`config.mk`:
```
export PLATFORM = asap7
export DESIGN_NAME = branch_resolve_ctrl_flat
export DESIGN_NICKNAME = d
export VERILOG_FILES = /design/src/rtl/branch_resolve_ctrl_if.sv /design/src/rtl/branch_resolve_ctrl.sv /design/src/flat_wrapper.sv
export SDC_FILE = /design/constraint.sdc
export NUM_CORES = 1
export LEC_CHECK = 0
export ABC_CLOCK_PERIOD_IN_PS = 990
export BUFFER_PORTS_ARGS = -buffer_cell BUFx2_ASAP7_75t_R
export CORE_MARGIN = 1
export CORE_UTILIZATION = 60
export CORNER = TC
export CTS_CLUSTER_SIZE = 40
export DETAILED_ROUTE_END_ITERATION = 8
export GPL_TIMING_DRIVEN = 1
export PLACE_DENSITY = 0.88
export SYNTH_ARGS = -nofsm -noshare
export SYNTH_HDL_FRONTEND = slang
export SYNTH_SLANG_ARGS = --single-unit
```
`constraint.sdc`:
```
# times in ps, capacitances in fF
create_clock -name clk -period 990 [get_ports clk]
set_input_delay 99 -clock clk [delete_from_list [all_inputs] [get_ports clk]]
set_output_delay 99 -clock clk [all_outputs]
set_load 2 [all_outputs]
```
`src/rtl/branch_resolve_ctrl_if.sv`:
```
// Bundle between the execute stage, the shared branch comparator, fetch and
// the BHT on one side and branch_resolve_ctrl on the other.
//   slave  : branch_resolve_ctrl (consumes EX instr, drives comparator,
//            redirect/flush, BHT update and counters)
//   master : surrounding pipeline (EX stage, comparator, fetch, BHT)
// Parameter CNT_W sets the width of the performance counters.
interface branch_resolve_ctrl_if #(
  parameter int unsigned CNT_W = 32
);
  logic             ex_valid;
  logic             ex_ready;
  logic             ex_opnd_rdy;
  logic             ex_is_br;
  logic             ex_is_jal;
  logic             ex_is_jalr;
  logic [2:0]       ex_funct3;
  logic [31:0]      ex_pc;
  logic [31:0]      ex_imm;
  logic [31:0]      ex_rs1;
  logic [31:0]      ex_rs2;
  logic             ex_pred_taken;
  logic [31:0]      ex_pred_target;
  logic [2:0]       cmp_op;
  logic [31:0]      cmp_a;
  logic [31:0]      cmp_b;
  logic             cmp_br_en;
  logic             redirect_valid;
  logic [31:0]      redirect_pc;
  logic             redirect_ack;
  logic             flush;
  logic             bht_upd_valid;
  logic [31:0]      bht_upd_pc;
  logic             bht_upd_taken;
  logic             err_illegal;
  logic [CNT_W-1:0] br_count;
  logic [CNT_W-1:0] mispred_count;

  modport slave (
    input  ex_valid, ex_opnd_rdy, ex_is_br, ex_is_jal, ex_is_jalr, ex_funct3,
           ex_pc, ex_imm, ex_rs1, ex_rs2, ex_pred_taken, ex_pred_target,
           cmp_br_en, redirect_ack,
    output ex_ready, cmp_op, cmp_a, cmp_b, redirect_valid, redirect_pc, flush,
           bht_upd_valid, bht_upd_pc, bht_upd_taken, err_illegal, br_count,
           mispred_count
  );

  modport master (
    output ex_valid, ex_opnd_rdy, ex_is_br, ex_is_jal, ex_is_jalr, ex_funct3,
           ex_pc, ex_imm, ex_rs1, ex_rs2, ex_pred_taken, ex_pred_target,
           cmp_br_en, redirect_ack,
    input  ex_ready, cmp_op, cmp_a, cmp_b, redirect_valid, redirect_pc, flush,
           bht_upd_valid, bht_upd_pc, bht_upd_taken, err_illegal, br_count,
           mispred_count
  );
endinterface

```
`src/rtl/branch_resolve_ctrl.sv`:
```
// Execute-stage branch resolution controller for the pipelined RV32I core.
// Drives the shared combinational comparator, resolves direction/target of
// BEQ..BGEU/JAL/JALR, checks against the fetch prediction, and on a mispredict
// issues a one-cycle flush plus a redirect held until fetch acknowledges it.
// Also emits BHT update pulses and branch/mispredict counters.
// Ports:
//   clk  - clock
//   rst  - synchronous active-high reset
//   bus  - branch_resolve_ctrl_if.slave (EX handshake, comparator, redirect,
//          flush, BHT update, err_illegal, counters)
// Parameter CNT_W must match the interface instance's CNT_W.
module branch_resolve_ctrl #(
  parameter int unsigned CNT_W = 32
) (
  input  logic                  clk,
  input  logic                  rst,
  branch_resolve_ctrl_if.slave  bus
);

  localparam logic [0:0] ST_IDLE     = 1'b0;
  localparam logic [0:0] ST_REDIRECT = 1'b1;

  logic [0:0]       state_q, state_d;
  logic             redirect_valid_q, redirect_valid_d;
  logic [31:0]      redirect_pc_q, redirect_pc_d;
  logic             flush_q, flush_d;
  logic             bht_upd_valid_q, bht_upd_valid_d;
  logic [31:0]      bht_upd_pc_q, bht_upd_pc_d;
  logic             bht_upd_taken_q, bht_upd_taken_d;
  logic             err_illegal_q, err_illegal_d;
  logic [CNT_W-1:0] br_count_q, br_count_d;
  logic [CNT_W-1:0] mispred_count_q, mispred_count_d;

  logic        is_jalr, is_jal, is_br;
  logic        illegal, taken, mispred, fire;
  logic [31:0] jalr_sum, target, next_pc;

  // Comparator is combinational and shared; operands pass straight through.
  assign bus.cmp_op = bus.ex_funct3;
  assign bus.cmp_a  = bus.ex_rs1;
  assign bus.cmp_b  = bus.ex_rs2;

  assign bus.ex_ready       = (state_q == ST_IDLE);
  assign bus.redirect_valid = redirect_valid_q;
  assign bus.redirect_pc    = redirect_pc_q;
  assign bus.flush          = flush_q;
  assign bus.bht_upd_valid  = bht_upd_valid_q;
  assign bus.bht_upd_pc     = bht_upd_pc_q;
  assign bus.bht_upd_taken  = bht_upd_taken_q;
  assign bus.err_illegal    = err_illegal_q;
  assign bus.br_count       = br_count_q;
  assign bus.mispred_count  = mispred_count_q;

  always_comb begin
    // Type decode with priority jalr > jal > br.
    is_jalr = bus.ex_is_jalr;
    is_jal  = bus.ex_is_jal & ~bus.ex_is_jalr;
    is_br   = bus.ex_is_br & ~bus.ex_is_jal & ~bus.ex_is_jalr;

    illegal  = is_br & ((bus.ex_funct3 == 3'b010) | (bus.ex_funct3 == 3'b011));
    taken    = is_br ? (bus.cmp_br_en & ~illegal) : 1'b1;
    jalr_sum = bus.ex_rs1 + bus.ex_imm;
    target   = is_jalr ? (jalr_sum & ~32'h1) : (bus.ex_pc + bus.ex_imm);
    next_pc  = taken ? target : (bus.ex_pc + 32'd4);
    mispred  = (taken != bus.ex_pred_taken) |
               (taken & (target != bus.ex_pred_target));
    fire     = (state_q == ST_IDLE) & bus.ex_valid & bus.ex_opnd_rdy &
               (is_br | is_jal | is_jalr);

    state_d          = state_q;
    redirect_valid_d = redirect_valid_q;
    redirect_pc_d    = redirect_pc_q;
    flush_d          = 1'b0;
    bht_upd_valid_d  = 1'b0;
    bht_upd_pc_d     = bht_upd_pc_q;
    bht_upd_taken_d  = bht_upd_taken_q;
    err_illegal_d    = err_illegal_q;
    br_count_d       = br_count_q;
    mispred_count_d  = mispred_count_q;

    case (state_q)
      ST_IDLE: begin
        if (fire) begin
          br_count_d = br_count_q + CNT_W'(1);
          if (is_br) begin
            bht_upd_valid_d = 1'b1;
            bht_upd_pc_d    = bus.ex_pc;
            bht_upd_taken_d = taken;
          end
          if (illegal) begin
            err_illegal_d = 1'b1;
          end
          if (mispred) begin
            mispred_count_d  = mispred_count_q + CNT_W'(1);
            flush_d          = 1'b1;
            redirect_valid_d = 1'b1;
            redirect_pc_d    = next_pc;
            state_d          = ST_REDIRECT;
          end
        end
      end
      ST_REDIRECT: begin
        // redirect_valid is already high in this state, so an ack in the
        // first REDIRECT cycle yields a single-cycle redirect pulse.
        if (bus.redirect_ack) begin
          redirect_valid_d = 1'b0;
          state_d          = ST_IDLE;
        end
      end
      default: state_d = ST_IDLE;
    endcase
  end

  always_ff @(posedge clk) begin
    if (rst) begin
      state_q          <= ST_IDLE;
      redirect_valid_q <= 1'b0;
      redirect_pc_q    <= '0;
      flush_q          <= 1'b0;
      bht_upd_valid_q  <= 1'b0;
      bht_upd_pc_q     <= '0;
      bht_upd_taken_q  <= 1'b0;
      err_illegal_q    <= 1'b0;
      br_count_q       <= '0;
      mispred_count_q  <= '0;
    end else begin
      state_q          <= state_d;
      redirect_valid_q <= redirect_valid_d;
      redirect_pc_q    <= redirect_pc_d;
      flush_q          <= flush_d;
      bht_upd_valid_q  <= bht_upd_valid_d;
      bht_upd_pc_q     <= bht_upd_pc_d;
      bht_upd_taken_q  <= bht_upd_taken_d;
      err_illegal_q    <= err_illegal_d;
      br_count_q       <= br_count_d;
      mispred_count_q  <= mispred_count_d;
    end
  end

endmodule

```
`src/flat_wrapper.sv`:
```
// flat-port wrapper written by rule: the top's interface ports become plain ports
module branch_resolve_ctrl_flat 
#(
  parameter int unsigned CNT_W = 32
)
  (clk, rst, bus_ex_valid, bus_ex_opnd_rdy, bus_ex_is_br, bus_ex_is_jal, bus_ex_is_jalr, bus_ex_funct3, bus_ex_pc, bus_ex_imm, bus_ex_rs1, bus_ex_rs2, bus_ex_pred_taken, bus_ex_pred_target, bus_cmp_br_en, bus_redirect_ack, bus_ex_ready, bus_cmp_op, bus_cmp_a, bus_cmp_b, bus_redirect_valid, bus_redirect_pc, bus_flush, bus_bht_upd_valid, bus_bht_upd_pc, bus_bht_upd_taken, bus_err_illegal, bus_br_count, bus_mispred_count);
  branch_resolve_ctrl_if #(.CNT_W(CNT_W)) bus_i ();
  input  logic clk;
  input  logic rst;
  input wire logic [$bits(bus_i.ex_valid)-1:0] bus_ex_valid;
  input wire logic [$bits(bus_i.ex_opnd_rdy)-1:0] bus_ex_opnd_rdy;
  input wire logic [$bits(bus_i.ex_is_br)-1:0] bus_ex_is_br;
  input wire logic [$bits(bus_i.ex_is_jal)-1:0] bus_ex_is_jal;
  input wire logic [$bits(bus_i.ex_is_jalr)-1:0] bus_ex_is_jalr;
  input wire logic [$bits(bus_i.ex_funct3)-1:0] bus_ex_funct3;
  input wire logic [$bits(bus_i.ex_pc)-1:0] bus_ex_pc;
  input wire logic [$bits(bus_i.ex_imm)-1:0] bus_ex_imm;
  input wire logic [$bits(bus_i.ex_rs1)-1:0] bus_ex_rs1;
  input wire logic [$bits(bus_i.ex_rs2)-1:0] bus_ex_rs2;
  input wire logic [$bits(bus_i.ex_pred_taken)-1:0] bus_ex_pred_taken;
  input wire logic [$bits(bus_i.ex_pred_target)-1:0] bus_ex_pred_target;
  input wire logic [$bits(bus_i.cmp_br_en)-1:0] bus_cmp_br_en;
  input wire logic [$bits(bus_i.redirect_ack)-1:0] bus_redirect_ack;
  output wire logic [$bits(bus_i.ex_ready)-1:0] bus_ex_ready;
  output wire logic [$bits(bus_i.cmp_op)-1:0] bus_cmp_op;
  output wire logic [$bits(bus_i.cmp_a)-1:0] bus_cmp_a;
  output wire logic [$bits(bus_i.cmp_b)-1:0] bus_cmp_b;
  output wire logic [$bits(bus_i.redirect_valid)-1:0] bus_redirect_valid;
  output wire logic [$bits(bus_i.redirect_pc)-1:0] bus_redirect_pc;
  output wire logic [$bits(bus_i.flush)-1:0] bus_flush;
  output wire logic [$bits(bus_i.bht_upd_valid)-1:0] bus_bht_upd_valid;
  output wire logic [$bits(bus_i.bht_upd_pc)-1:0] bus_bht_upd_pc;
  output wire logic [$bits(bus_i.bht_upd_taken)-1:0] bus_bht_upd_taken;
  output wire logic [$bits(bus_i.err_illegal)-1:0] bus_err_illegal;
  output wire logic [$bits(bus_i.br_count)-1:0] bus_br_count;
  output wire logic [$bits(bus_i.mispred_count)-1:0] bus_mispred_count;
  assign bus_i.ex_valid = bus_ex_valid;
  assign bus_i.ex_opnd_rdy = bus_ex_opnd_rdy;
  assign bus_i.ex_is_br = bus_ex_is_br;
  assign bus_i.ex_is_jal = bus_ex_is_jal;
  assign bus_i.ex_is_jalr = bus_ex_is_jalr;
  assign bus_i.ex_funct3 = bus_ex_funct3;
  assign bus_i.ex_pc = bus_ex_pc;
  assign bus_i.ex_imm = bus_ex_imm;
  assign bus_i.ex_rs1 = bus_ex_rs1;
  assign bus_i.ex_rs2 = bus_ex_rs2;
  assign bus_i.ex_pred_taken = bus_ex_pred_taken;
  assign bus_i.ex_pred_target = bus_ex_pred_target;
  assign bus_i.cmp_br_en = bus_cmp_br_en;
  assign bus_i.redirect_ack = bus_redirect_ack;
  assign bus_ex_ready = bus_i.ex_ready;
  assign bus_cmp_op = bus_i.cmp_op;
  assign bus_cmp_a = bus_i.cmp_a;
  assign bus_cmp_b = bus_i.cmp_b;
  assign bus_redirect_valid = bus_i.redirect_valid;
  assign bus_redirect_pc = bus_i.redirect_pc;
  assign bus_flush = bus_i.flush;
  assign bus_bht_upd_valid = bus_i.bht_upd_valid;
  assign bus_bht_upd_pc = bus_i.bht_upd_pc;
  assign bus_bht_upd_taken = bus_i.bht_upd_taken;
  assign bus_err_illegal = bus_i.err_illegal;
  assign bus_br_count = bus_i.br_count;
  assign bus_mispred_count = bus_i.mispred_count;
  branch_resolve_ctrl #(.CNT_W(CNT_W)) u_core (.clk(clk), .rst(rst), .bus(bus_i));
endmodule
```
# == After elaboration in Yosys (flattened, before gate mapping) ==
# Index checks and enable logic that the tools add are counted.
# Widths: inputs -> output; s select.
# word_totals
reg_bits,134
in_bits,173
output_inout_bits,201
wordCells,59
# classes
addsub,5
n_eq_ne,7
n_mux,12
bitwise_logic,18
n_reduce_logical,7
# op_table
operator,count
$add 32x1->32 const B,2
$add 32x32->32,2
$mux 32,2
$add 32x3->32 const B,1
$ne 32x32->1,1
$reduce_and 3->1,4
$and 1x1->1,9
$mux 1,8
$eq 3x2->1 const B,2
$not 1->1,5
$ne 2x1->1 const B,2
$or 1x1->1,4
$pmux 1 s2,2
$reduce_or 3->1,1
$ne 2x2->1 const B,1
$reduce_and 2->1,1
$reduce_or 2->1,1
$ne 1x1->1,1

# == Logic depth before layout (Yosys ltp) ==
# Gate-level depths: netlist (run 1).
# logic_depth
ltp_word,12
mapped_depth,19
ltp_nobuf,15

# == Worst setup path after synthesis (run 1) ==
# OpenSTA, ideal clock, no wires.
# synth_path
path_kind,input port to flip-flop
from,input bus_ex_imm[0]
to,"register u_core.redirect_pc_q[10], in the netlist u_core.bus.redirect_pc[10]"
setup_ps,20.1
t_arrival_ps,696.7
required_ps,969.9
slack_ps,273.2
path_stages,19
n_path_buf,4
path_cell_list,BUFx2 > AND2x2 > FAx1 > INVx1 > AO221x1 > AO211x2 > AO21x1 > BUFx3 > AO221x1 > AO21x2 > AND5x1 > OR5x1 > OR5x1 > OR5x1 > OR3x1 > NAND2x1 > BUFx2 > BUFx2 > OA211x2
# synth_via
elab_chain_cells,6
elab_cells_between_ends,8
cone_classes,add/sub: 2; eq/ne: 1; mux: 2; bitwise: 2; reduce/logical: 1
# synth_rtl
element,line_no,source
start: declaration,flat_wrapper.sv:17,input wire logic [$bits(bus_i.ex_imm)-1:0] bus_ex_imm;
"$add 32x32->32, on equally long branches","branch_resolve_ctrl.sv:63, branch_resolve_ctrl.sv:62",
$mux 32 (*),branch_resolve_ctrl.sv:63,target = is_jalr ? (jalr_sum & ~32'h1) : (bus.ex_pc + bus.ex_imm);
$ne 32x32->1,branch_resolve_ctrl.sv:66,(taken & (target != bus.ex_pred_target));
$and 1x1->1,branch_resolve_ctrl.sv:66,
$or 1x1->1,branch_resolve_ctrl.sv:65,mispred = (taken != bus.ex_pred_taken) |
$reduce_and 3->1 (no line),-,
end signal: assignment,branch_resolve_ctrl.sv:129,redirect_pc_q <= redirect_pc_d;
end: declaration,branch_resolve_ctrl.sv:25,"logic [31:0] redirect_pc_q, redirect_pc_d;"
# Mark *: on every way between the ends. The rest lies on a longest branch, timed or not.
# A chain may end at the register's enable or synchronous reset.

# == Final worst setup path (run 1) ==
# layout_path
from,input bus_ex_imm[0]
to,"register u_core.redirect_pc_q[3], in the netlist u_core.bus.redirect_pc[3]"
# The elaborated chain is that of the path after synthesis.

==> impl_results.md, run 1 <==
- Sw frac: 0.317
- Vias per inst: 8.26
- Crit path required time: 1055 ps
- DP HPWL: 4.23 mm
- CP Data Arrival Time: 842 ps
- First-pass GRT wire length: 8.04 mm
- Worst hold path class: in -> reg
- Post-synthesis sequential area ratio: 0.183
- CTS tree: done
- IO Pins: about 370
- Critical path class: in -> reg
- Remaining DRCs: 0
- # nets final: 2181
- CTS clk-pin slew, worst paths: 16 ps
- Post-synthesis cell type count: 41
- Psw: ~180 µW
- ANT cells: 0
- Final WL: 5.29 mm
- RSZ-0062 raised after global routing: no
- Most area-consuming cells after synthesis: DFFHQNx1 (18%), XOR2x2 (7.0%), BUFx2 (6.4%), OA211x2 (6.2%), AND2x2 (5.6%)
- Routability cong.: 0.596
- Count leader, synth: INVx1
- Tightest Pin Transition: 205 ps
- Final period utilization: 0.785
- Comb pwr share: 0.381
- # fillers: 1816
- Final setup viols: 0
- Max_cap viols: 0
- Setup TNS: 0 ps
- Root Driver: BUFx4
- Clock network fraction of total power: 0.328
- DRT antenna net count: 0
- Chip Height: ~21 µm
- Die ar.: roughly 430 µm²
- Sequential Power Share: 0.291
- CTS Buffer Depth: 2
- Achievable frequency: roughly 1300 MHz
- Outcome: completed
- Mapped Cells: ~1900
- Post-synth top area cell: DFFHQNx1
- Vias in the first global route: 16212
- Synth-to-layout area growth: 8.88%
- Total track usage: 0.142
- Crit-path max FO: 38
- Total Power: 581 µW
- Slew Limit Headroom: 0.358
- Cts hold-fix bufs: 0
- Ys Warns: 1
- Largest net degree at the start of global routing: 65
- Max IR drop VDD: 1.19 mV
- CP startpoint kind: input port
- Post-synth top cells: INVx1 (202), BUFx2 (188), AND2x2 (137), DFFHQNx1 (134), AO21x1 (129)
- Sinks on Clock Net: 134
- Seq cells post-synth: approximately 130
- Mean post-synth cell area: around 0.11 µm²
- Mapped cell area: 213 µm²
- H-tree depth: 4
- Via count: 17814
- Rows: 69
- Num CTS Buffers: 17
- Die W: around 21 µm
- PwrDens: 2500 nW/µm²
- Port buffer count: 307
- Async SR Flop Fraction: 0
- Main synth FF type: DFFHQNx1
- Post-Syn Nets: 2043
- P_int: 397 µW
- Post_cts resized: 0
- Clock Skew: 5.52 ps
- Share of the synthesized area in the top cell type: 0.183
- Iter 0 DRT Violations: around 430
- Layout cell share with drive strength beyond 1: 0.475
- Static Leak: approximately 200 nW
- Setup bufs post-CTS: 0
- Grt ovf: 0
- Max Slew Vio Count: 0
- Clk Latency, worst-skew pair: about 85 ps
- Post-layout min period: 777 ps
- Core area: about 350 µm²
- Router iterations before antenna repair: 4
- Initial core utilization: 0.609
- CP endpoint kind: register
- Endpoints failing hold: 0
- Routed length per instance: 2.45 µm
==> routing by layer <==
layer,GRT usage,up-vias,wire (µm)
M7,0,-,0
M6,0.00188,0,4
M5,0.0424,26,245
M4,0.0367,236,751
M3,0.285,1361,2500
M2,0.324,9395,1780
M1,-,6796,-
==> critical path, stage by stage <==
cell,delay (ps)
BUFx2,26
AND2x2,28
FAx1,29
INVx1,14
AO221x1,41
AO211x2,33
AO21x1,43
AO221x1,57
AO21x2,41
AND5x1,27
OR5x1,45
OR5x1,50
OR5x1,56
OR3x1,94
NAND2x1,31
BUFx3,57
OA211x2,46
==> path summary, 6_finish.rpt <==
| kind | startpoint | end | slack (ps) | depth (start not counted) |
|---|---|---|---|---|
| min | bus_redirect_ack | u_core.bus.redirect_valid$_SDFFE_PP0P_ | 33 | 2 |
| max reg2reg | u_core.state_q$_SDFF_PP0_ | u_core.bus.br_count[31]$_SDFFE_PP0P_ | 327 | 13 |
| max | bus_ex_imm[0] | u_core.bus.redirect_pc[3]$_SDFFE_PP0P_ | 213 | 17 |
| min reg2reg | u_core.bus.redirect_valid$_SDFFE_PP0P_ | u_core.bus.redirect_valid$_SDFFE_PP0P_ | 58 | 1 |
==> registers in the layout, summed over array words and instances, names as in the netlist <==
name and flops:
u_core.state_q 1, u_core.bus.err_illegal 1, u_core.bus.redirect_valid 1, u_core.bus.bht_upd_valid 1, u_core.bus.redirect_pc 32, u_core.bus.flush 1, u_core.bus.bht_upd_pc 32, u_core.bus.br_count 32
u_core.bus.bht_upd_taken 1, u_core.bus.mispred_count 32
==> power by group through the flow <==
stage	clock network, mW	logic, mW	registers [mW]
floorplan	0	0.188	0.174
global placement	0	0.217	0.174
detailed placement	0	0.219	0.174
CTS	0.191	0.220	0.169
global route	0.196	0.229	0.169
finish	0.191	0.221	0.169
==> cell type report <==
cell class	count	area, µm²	share of cell area
clock inverter	9	1.08	0.00465
inverter	202	8.86	0.0382
tap	138	4.02	0.0173
timing repair buffer	317	23.3	0.100
multi-input combinational	1334	151	0.649
sequential	134	39.1	0.168
clock buffer	23	5.31	0.0229
==> through the flow <==
stage	cells	hold slack (ps)	cell area [µm²]	util	setup WS [ps]
finish	2157	32.9	232	0.663	213
global placement	2125	58.1	226	0.645	145
global route	2157	28.5	232	0.663	199
CTS	2157	31.4	232	0.663	225
floorplan	1868	55.6	213	-	273
detailed placement	2125	58.7	226	0.645	136
==> layout by cell type, fill, tap and decap left out, types with 38 or more instances in the layout <==
master,Yosys,routed
OR4x1,47,47
XOR2x2,93,93
AO21x1,129,129
OR3x1,68,68
DFFHQNx1,134,134
OAI21x1,38,38
OR2x2,53,53
OA21x2,55,55
NAND2x1,89,89
AND2x2,137,137
AND4x1,73,73
AND3x1,103,103
XNOR2x2,73,73
INVx1,202,200
BUFx2,188,308
OA211x2,114,114
==> logic make-up (layout without fill, tap and decap cells) <==
kind of cell / count (synthesis) / in the layout / share of synthesized area
simple gates: 665 / 665 / 0.292
compound gates: 464 / 464 / 0.264
buf+inv: 400 / 551 / 0.111
xor+xnor: 167 / 167 / 0.126
flops: 134 / 134 / 0.183
fa+ha+maj: 38 / 38 / 0.0241
No activity file was read; power rests on OpenSTA's default activity.
==> inputs of run 2 (changes only) <==
Settings changed: ABC_CLOCK_PERIOD_IN_PS 990 to 770, CORE_UTILIZATION 60 to 57, PLACE_DENSITY 0.88 to 0.84.
Clock period 990 ps to 770 ps, I/O delays scaled along.
==> run 2 against run 1 <==
  * Total power rose by 33%
  * Flip-flop and latch count did not move
  * Worst hold slack got worse by 22 ps
  * Combinational power rose by 29%
==> impl_results.md, run 2 (synthesis results as in run 1) <==
- Endpoints failing hold: 0 (unchanged)
- CTS tree: done (unchanged)
- CP Cell Sequence: OR4x1 > OR3x1 > OR3x1 > OR3x1 > OR3x1 > OR5x1 > OR3x1 > OR4x1 > OR3x1 > OR4x1 > OR5x1 > OA211x2 (was BUFx2 > AND2x2 > FAx1 > INVx1 > AO221x1 > AO211x2 > AO21x1 > AO221x1 > AO21x2 > AND5x1 > OR5x1 > OR5x1 > OR5x1 > OR3x1 > NAND2x1 > BUFx3 > OA211x2)
- DRT antenna net count: 0 (unchanged)
- CTS clk-pin slew, worst paths: 15 ps (was 16 ps)
- Hold Worst Slack: 10.8 ps (was 32.9 ps)
- # fillers: 1979 (was 1816)
- Routed length per instance: 2.48 µm (was 2.45 µm)
- DP HPWL: 4.32 mm (was 4.23 mm)
- Max_cap viols: 0 (unchanged)
- CTS Buffer Depth: 2 (unchanged)
- Post_cts resized: 0 (unchanged)
- Worst hold path class: in -> reg (unchanged)
- Iter 0 DRT Violations: 483 (was 429)
- Crit path required time: 845 ps (was 1055 ps)
- Sinks on Clock Net: 134 (unchanged)
- Initial core utilization: 0.577 (was 0.609)
- Chip Height: 21.3 µm (was 20.9 µm)
- Inst Count DP: 2131 (was 2125)
- Tightest Pin Transition: 212 ps (was 205 ps)
- CP Data Arrival Time: 737 ps (was 842 ps)
- Outcome: completed (unchanged)
- Cts hold-fix bufs: 0 (unchanged)
- Static Leak: 207 nW (was 205 nW)
- Setup TNS: 0 ps (unchanged)
- Routability cong.: 0.593 (was 0.596)
- IO Pins: 374 (unchanged)
- Clk Latency, worst-skew pair: 84 ps (was 85 ps)
- Num CTS Buffers: 17 (unchanged)
- Total track usage: 0.137 (was 0.142)
- CP startpoint kind: register (was input port)
- Achievable frequency: roughly 1500 MHz
- Setup bufs post-CTS: 0 (unchanged)
- Largest net degree at the start of global routing: 94 (was 65)
- H-tree depth: 4 (unchanged)
- Synth-to-layout area growth: 9.41% (was 8.88%)
- RSZ-0062 raised after global routing: no (unchanged)
- Slew Limit Headroom: 0.337 (was 0.358)
- Vias in the first global route: 15974 (was 16212)
- Critical-path top delay cell: DFFHQNx1 (was OR3x1)
- Most common cell after layout, fill and taps aside: BUFx2 (unchanged)
- CP endpoint kind: register (unchanged)
- Rows: 71 (was 69)
- Clock Skew: 5.32 ps (was 5.52 ps)
- Crit-path max FO: 6 (was 38)
- PwrDens: 3320 nW/µm² (was 2500 nW/µm²)
- Via count: 17903 (was 17814)
- CP max stage delay: 73 ps (was 94 ps)
- Grt ovf: 0 (unchanged)
- Remaining DRCs: 0 (unchanged)
- Root Driver: BUFx4 (unchanged)
- ANT cells: 0 (unchanged)
- Max Slew Vio Count: 0 (unchanged)
- Final period utilization: 0.859
- Most frequent CP cell: OR3x1 (was OR5x1)
- Port buffer count: 307 (unchanged)
- Die ar.: 456 µm² (was 435 µm²)
- Final setup viols: 0 (unchanged)
- Post-layout min period: 661 ps
- Final WL: 5.36 mm (was 5.29 mm)
- Max IR drop VDD: 1.85 mV (was 1.19 mV)
- Layout cell share with drive strength beyond 1: 0.476 (was 0.475)
- First-pass GRT wire length: 8.12 mm (was 8.04 mm)
- Critical path class: reg -> reg (was in -> reg)
- Die W: 21.3 µm (was 20.9 µm)
- Final std cells w/o fill: 2162 (was 2157)
- Router iterations before antenna repair: 4 (unchanged)
- Most frequent cells in the layout: BUFx2 (308), INVx1 (200), AND2x2 (137) (unchanged)
- # nets final: 2183 (was 2181)
- Core area: 370 µm² (was 350 µm²)
- Vias per inst: 8.28 (was 8.26)
-- run 2: changes by cell type in the layout (fill, tap and decap cells not counted) --
cell	delta
BUFx24	+2
INVx6	-1
BUFx3	-3
BUFx6f	+5
BUFx10	+2
INVx3	-1
CKINVDCx6p67	-1
INVx5	-2
-- run 2: metrics by stage --
| step | setup slack (ps) | util | area [µm²] | power, mW |
|---|---|---|---|---|
| 2_1_floorplan | 75.2 | - | 213 | 0.465 |
| 3_3_place_gp | 43.3 | 0.613 | 226 | 0.504 |
| 3_5_place_dp | 39.5 | 0.613 | 226 | 0.507 |
| 4_1_cts | 112 | 0.631 | 233 | 0.775 |
| 5_1_grt | 93.9 | 0.631 | 233 | 0.792 |
| 6_report | 109 | 0.631 | 233 | 0.775 |
-- run 2: worst paths after layout --
path | from | end | slack [ps] | cells past startpoint
max | u_core.bus.mispred_count[1]$_SDFFE_PP0P_ | u_core.bus.mispred_count[29]$_SDFFE_PP0P_ | 109 | 12
min | bus_redirect_ack | u_core.bus.redirect_valid$_SDFFE_PP0P_ | 11 | 2
max reg2reg | u_core.bus.mispred_count[1]$_SDFFE_PP0P_ | u_core.bus.mispred_count[29]$_SDFFE_PP0P_ | 109 | 12
min reg2reg | u_core.bus.redirect_pc[24]$_SDFFE_PP0P_ | u_core.bus.redirect_pc[24]$_SDFFE_PP0P_ | 59 | 1
-- run 2: critical path, delay by kind of cell (launching register included) --
| family | cells | cell delay (ps) |
|---|---|---|
| AOI/OAI and AO/OA | 1 | 40 |
| DFF | 1 | 73 |
| and+or+nand+nor | 11 | 536 |
-- run 2: routing by layer --
layer	GRT usage	routed length, µm	share of wire
M3	0.267	2490	0.47
M4	0.0450	760	0.14
M7	0	0	0
M5	0.0399	237	0.044
M2	0.314	1870	0.35
M6	0.000961	2	0.00037
-- run 2: layout make-up --
class                           count  area, µm²  area share
Inverter                          202       8.86      0.0380
Timing Repair Buffer              319       23.7       0.102
Clock buffer                       27       6.59      0.0282
Tap cell                          142       4.14      0.0177
Sequential cell                   134       39.1       0.167
Multi-Input combinational cell   1334        151       0.645
Clock inverter                      4      0.335     0.00144
-- run 2: power breakdown --
group          total [mW]  switching [mW]  leakage (nW)  internal [mW]
Clock               0.272          0.0869          10.5          0.185
Sequential          0.218         0.00293          29.5          0.215
Combinational       0.285           0.142           167          0.143
==> inputs of run 3 (changes only) <==
Settings changed: BUFFER_PORTS_ARGS -buffer_cell BUFx2_ASAP7_75t_R to default, CORE_UTILIZATION 57 to 60, DONT_BUFFER_PORTS from default to 1, PLACE_DENSITY 0.84 to 0.78.
==> run 3 against run 2 <==
  * Critical path depth increased by 1
  * Largest cell class unchanged
  * Global-route usage hardly changed
  * Die area down 4.5%
  * Clock skew about the same
  * Register-to-register slack lost 7 ps
  * Cell count down 14%
  * Critical endpoint is now u_core.bus.br_count[30]$_SDFFE_PP0P_
==> impl_results.md, run 3 (synthesis results as in run 1) <==
- Endpoints failing hold: 0 (unchanged)
- Slew Limit Headroom: 0.353 (was 0.337)
- Router iterations before antenna repair: 4 (unchanged)
- Worst hold path class: in -> reg (unchanged)
- R2r setup slk: 102 ps (was 109 ps)
- CP bufs+invs: 0 (unchanged)
- CTS Buffer Depth: 2 (unchanged)
- CP max stage delay: 73 ps (about the same)
- Initial core utilization: 0.609 (was 0.577)
- Final period utilization: 0.868 (was 0.859)
- Remaining DRCs: 0 (unchanged)
- ANT cells: 0 (unchanged)
- Final setup viols: 0 (unchanged)
- Post-layout min period: 668 ps (was 661 ps)
- Vias in the first global route: 14504 (was 15974)
- Largest net degree at the start of global routing: 98 (was 94)
- First-pass GRT wire length: 7.64 mm (was 8.12 mm)
- Worst R2R Path Depth: 13 (was 12)
- Crit-path max FO: 5 (was 6)
- Final setup margin: 102 ps (was 109 ps)
- Number of gates on the worst path with buffers counted: 13 (was 12)
- Crit path required time: 852 ps (was 845 ps)
- CP endpoint kind: register (unchanged)
- CP startpoint kind: register (unchanged)
- Layout cell share with drive strength beyond 1: 0.384 (was 0.476)
- H-tree depth: 4 (unchanged)
- Die ar.: 435 µm² (was 456 µm²)
- Cts hold-fix bufs: 3 (was 0)
- Iter 0 DRT Violations: 494 (was 483)
- Vias per inst: 8.87 (was 8.28)
- Setup bufs post-CTS: 0 (unchanged)
- WL M2: 1.76 mm (was 1.87 mm)
- PwrDens: 3190 nW/µm² (was 3320 nW/µm²)
- Max Slew Vio Count: 0 (unchanged)
- Max_cap viols: 0 (unchanged)
- Hold path startpoint: rst (was bus_redirect_ack)
- Routed length per instance: 2.76 µm (was 2.48 µm)
- Outcome: completed (unchanged)
- Chip Height: 20.9 µm (was 21.3 µm)
- Total track usage: 0.137 (about the same)
- Achievable frequency: 1500 MHz (was 1510 MHz)
- Worst slack at placement: 72.9 ps (was 39.5 ps)
- Clock Skew: 5.36 ps (was 5.32 ps)
- DP HPWL: 4.05 mm (was 4.32 mm)
- CTS clk-pin slew, worst paths: 16 ps (was 15 ps)
- Rows: 69 (was 71)
- Kind of cell adding the most delay to the critical path: simple AND/OR/NAND/NOR gates (unchanged)
- Post_cts resized: 0 (unchanged)
- Die W: 20.9 µm (was 21.3 µm)
- Tightest Pin Transition: 207 ps (was 212 ps)
- Setup TNS: 0 ps (unchanged)
- Sinks on Clock Net: 134 (unchanged)
- Worst Hold Depth: 2 (unchanged)
- Final WL: 5.12 mm (was 5.36 mm)
- DRT antenna net count: 0 (unchanged)
- CTS tree: done (unchanged)
- Most common cell after layout, fill and taps aside: INVx1 (was BUFx2)
- Worst r2r src: u_core.state_q$_SDFF_PP0_ (was u_core.bus.mispred_count[1]$_SDFFE_PP0P_)
- WHS Endpoint: u_core.bus.mispred_count[31]$_SDFFE_PP0P_ (was u_core.bus.redirect_valid$_SDFFE_PP0P_)
- M3 WL post-DR: 2.31 mm (was 2.49 mm)
- Clk Latency, worst-skew pair: 86 ps (was 84 ps)
- RSZ-0062 raised after global routing: no (unchanged)
- Port buffer count: 0 (was 307)
- Static Leak: 176 nW (was 207 nW)
- M4 Routed Length: 767 µm (was 760 µm)
- Num CTS Buffers: 17 (unchanged)
- Core area: 350 µm² (was 370 µm²)
- CP Cell Sequence: NAND3x1 > OR5x1 > OR5x1 > OR5x1 > OR4x1 > OR4x1 > OR4x1 > OR4x1 > OR2x2 > OR3x1 > OR3x1 > XNOR2x1 > AND2x2 (was OR4x1 > OR3x1 > OR3x1 > OR3x1 > OR3x1 > OR5x1 > OR3x1 > OR4x1 > OR3x1 > OR4x1 > OR5x1 > OA211x2)
- Critical path class: reg -> reg (unchanged)
- IO Pins: 374 (unchanged)
- CP Data Arrival Time: 750 ps (was 737 ps)
- R2r endpoint: u_core.bus.br_count[30]$_SDFFE_PP0P_ (was u_core.bus.mispred_count[29]$_SDFFE_PP0P_)
- Routability cong.: 0.600 (was 0.593)
- Max IR drop VDD: 1.55 mV (was 1.85 mV)
- Most frequent CP cell: OR4x1 (was OR3x1)
- Synth-to-layout area growth: -1.68% (was 9.41%)
- Grt ovf: 0 (unchanged)
- Root Driver: BUFx4 (unchanged)
- # nets final: 1882 (was 2183)
- Final instance area: 210 µm² (was 233 µm²)
- Placed Area: 204 µm² (was 226 µm²)
- Via count: 16469 (was 17903)
- Critical-path top delay cell: DFFHQNx1 (unchanged)
- Most frequent cells in the layout: INVx1 (200), AND2x2 (137), DFFHQNx1 (134) (was BUFx2 (308), INVx1 (200), AND2x2 (137))
==> run 3: cell types whose count changed in the layout (fill, tap and decap cells not counted), sizes merged <==
cell / previous run / this run
BUF: 346 / 38
INV: 206 / 212
CKINVDC: 0 / 1
==> run 3: power by group <==
group | internal, mW | switching [mW]
logic | 0.129 | 0.111
clock network | 0.120 | 0.0916
registers | 0.215 | 0.00300
total | 0.463 | 0.206
==> run 3: cell type report <==
| type | instances | area, µm² |
|---|---|---|
| tap | 138 | 4.02 |
| sequential | 134 | 39.1 |
| fill | 1906 | 140 |
| clock inverter | 11 | 1.28 |
| clock buffer | 20 | 4.13 |
| multi-input combinational | 1334 | 151 |
| inverter | 202 | 8.86 |
| timing repair buffer | 18 | 1.71 |
==> run 3: through the flow <==
stage	hold WS [ps]	util	power [mW]	std cells
2_1_floorplan	55.6	-	0.465	1868
3_3_place_gp	56.4	0.582	0.459	1819
3_5_place_dp	58.2	0.582	0.461	1819
4_1_cts	1.46	0.598	0.669	1853
5_1_grt	0.198	0.599	0.686	1857
6_report	3.87	0.599	0.669	1857
==> run 3: layer usage <==
layer / vias to the layer above / share of wire / GRT usage
M1: 6198 / - / -
M7: - / 0 / 0
M6: 0 / 0.00059 / 0.00159
M4: 264 / 0.15 / 0.0497
M5: 18 / 0.054 / 0.0471
M2: 8761 / 0.34 / 0.310
M3: 1228 / 0.45 / 0.262
==> run 3: worst max-delay path by stage <==
stage	start	end	slack, ps
after CTS	u_core.state_q$_SDFF_PP0_	u_core.bus.br_count[30]$_SDFFE_PP0P_	105
after detailed placement	bus_ex_imm[0]	u_core.bus.redirect_pc[22]$_SDFFE_PP0P_	73
after global routing	u_core.state_q$_SDFF_PP0_	u_core.bus.br_count[31]$_SDFFE_PP0P_	84
final	u_core.state_q$_SDFF_PP0_	u_core.bus.br_count[30]$_SDFFE_PP0P_	102
after global placement	bus_ex_imm[0]	u_core.bus.redirect_pc[22]$_SDFFE_PP0P_	75
after floorplan	bus_ex_imm[0]	u_core.bus.redirect_pc[10]$_SDFFE_PP0P_	75
==> run 3: worst reg2reg max path: stages (launching register included) <==
cell      delay [ps]
DFFHQNx1          73
NAND3x1           31
OR5x1             68
OR5x1             68
OR5x1             58
OR4x1             49
OR4x1             49
OR4x1             54
OR4x1             48
OR2x2             30
OR3x1             39
OR3x1             47
XNOR2x1           30
AND2x2            22
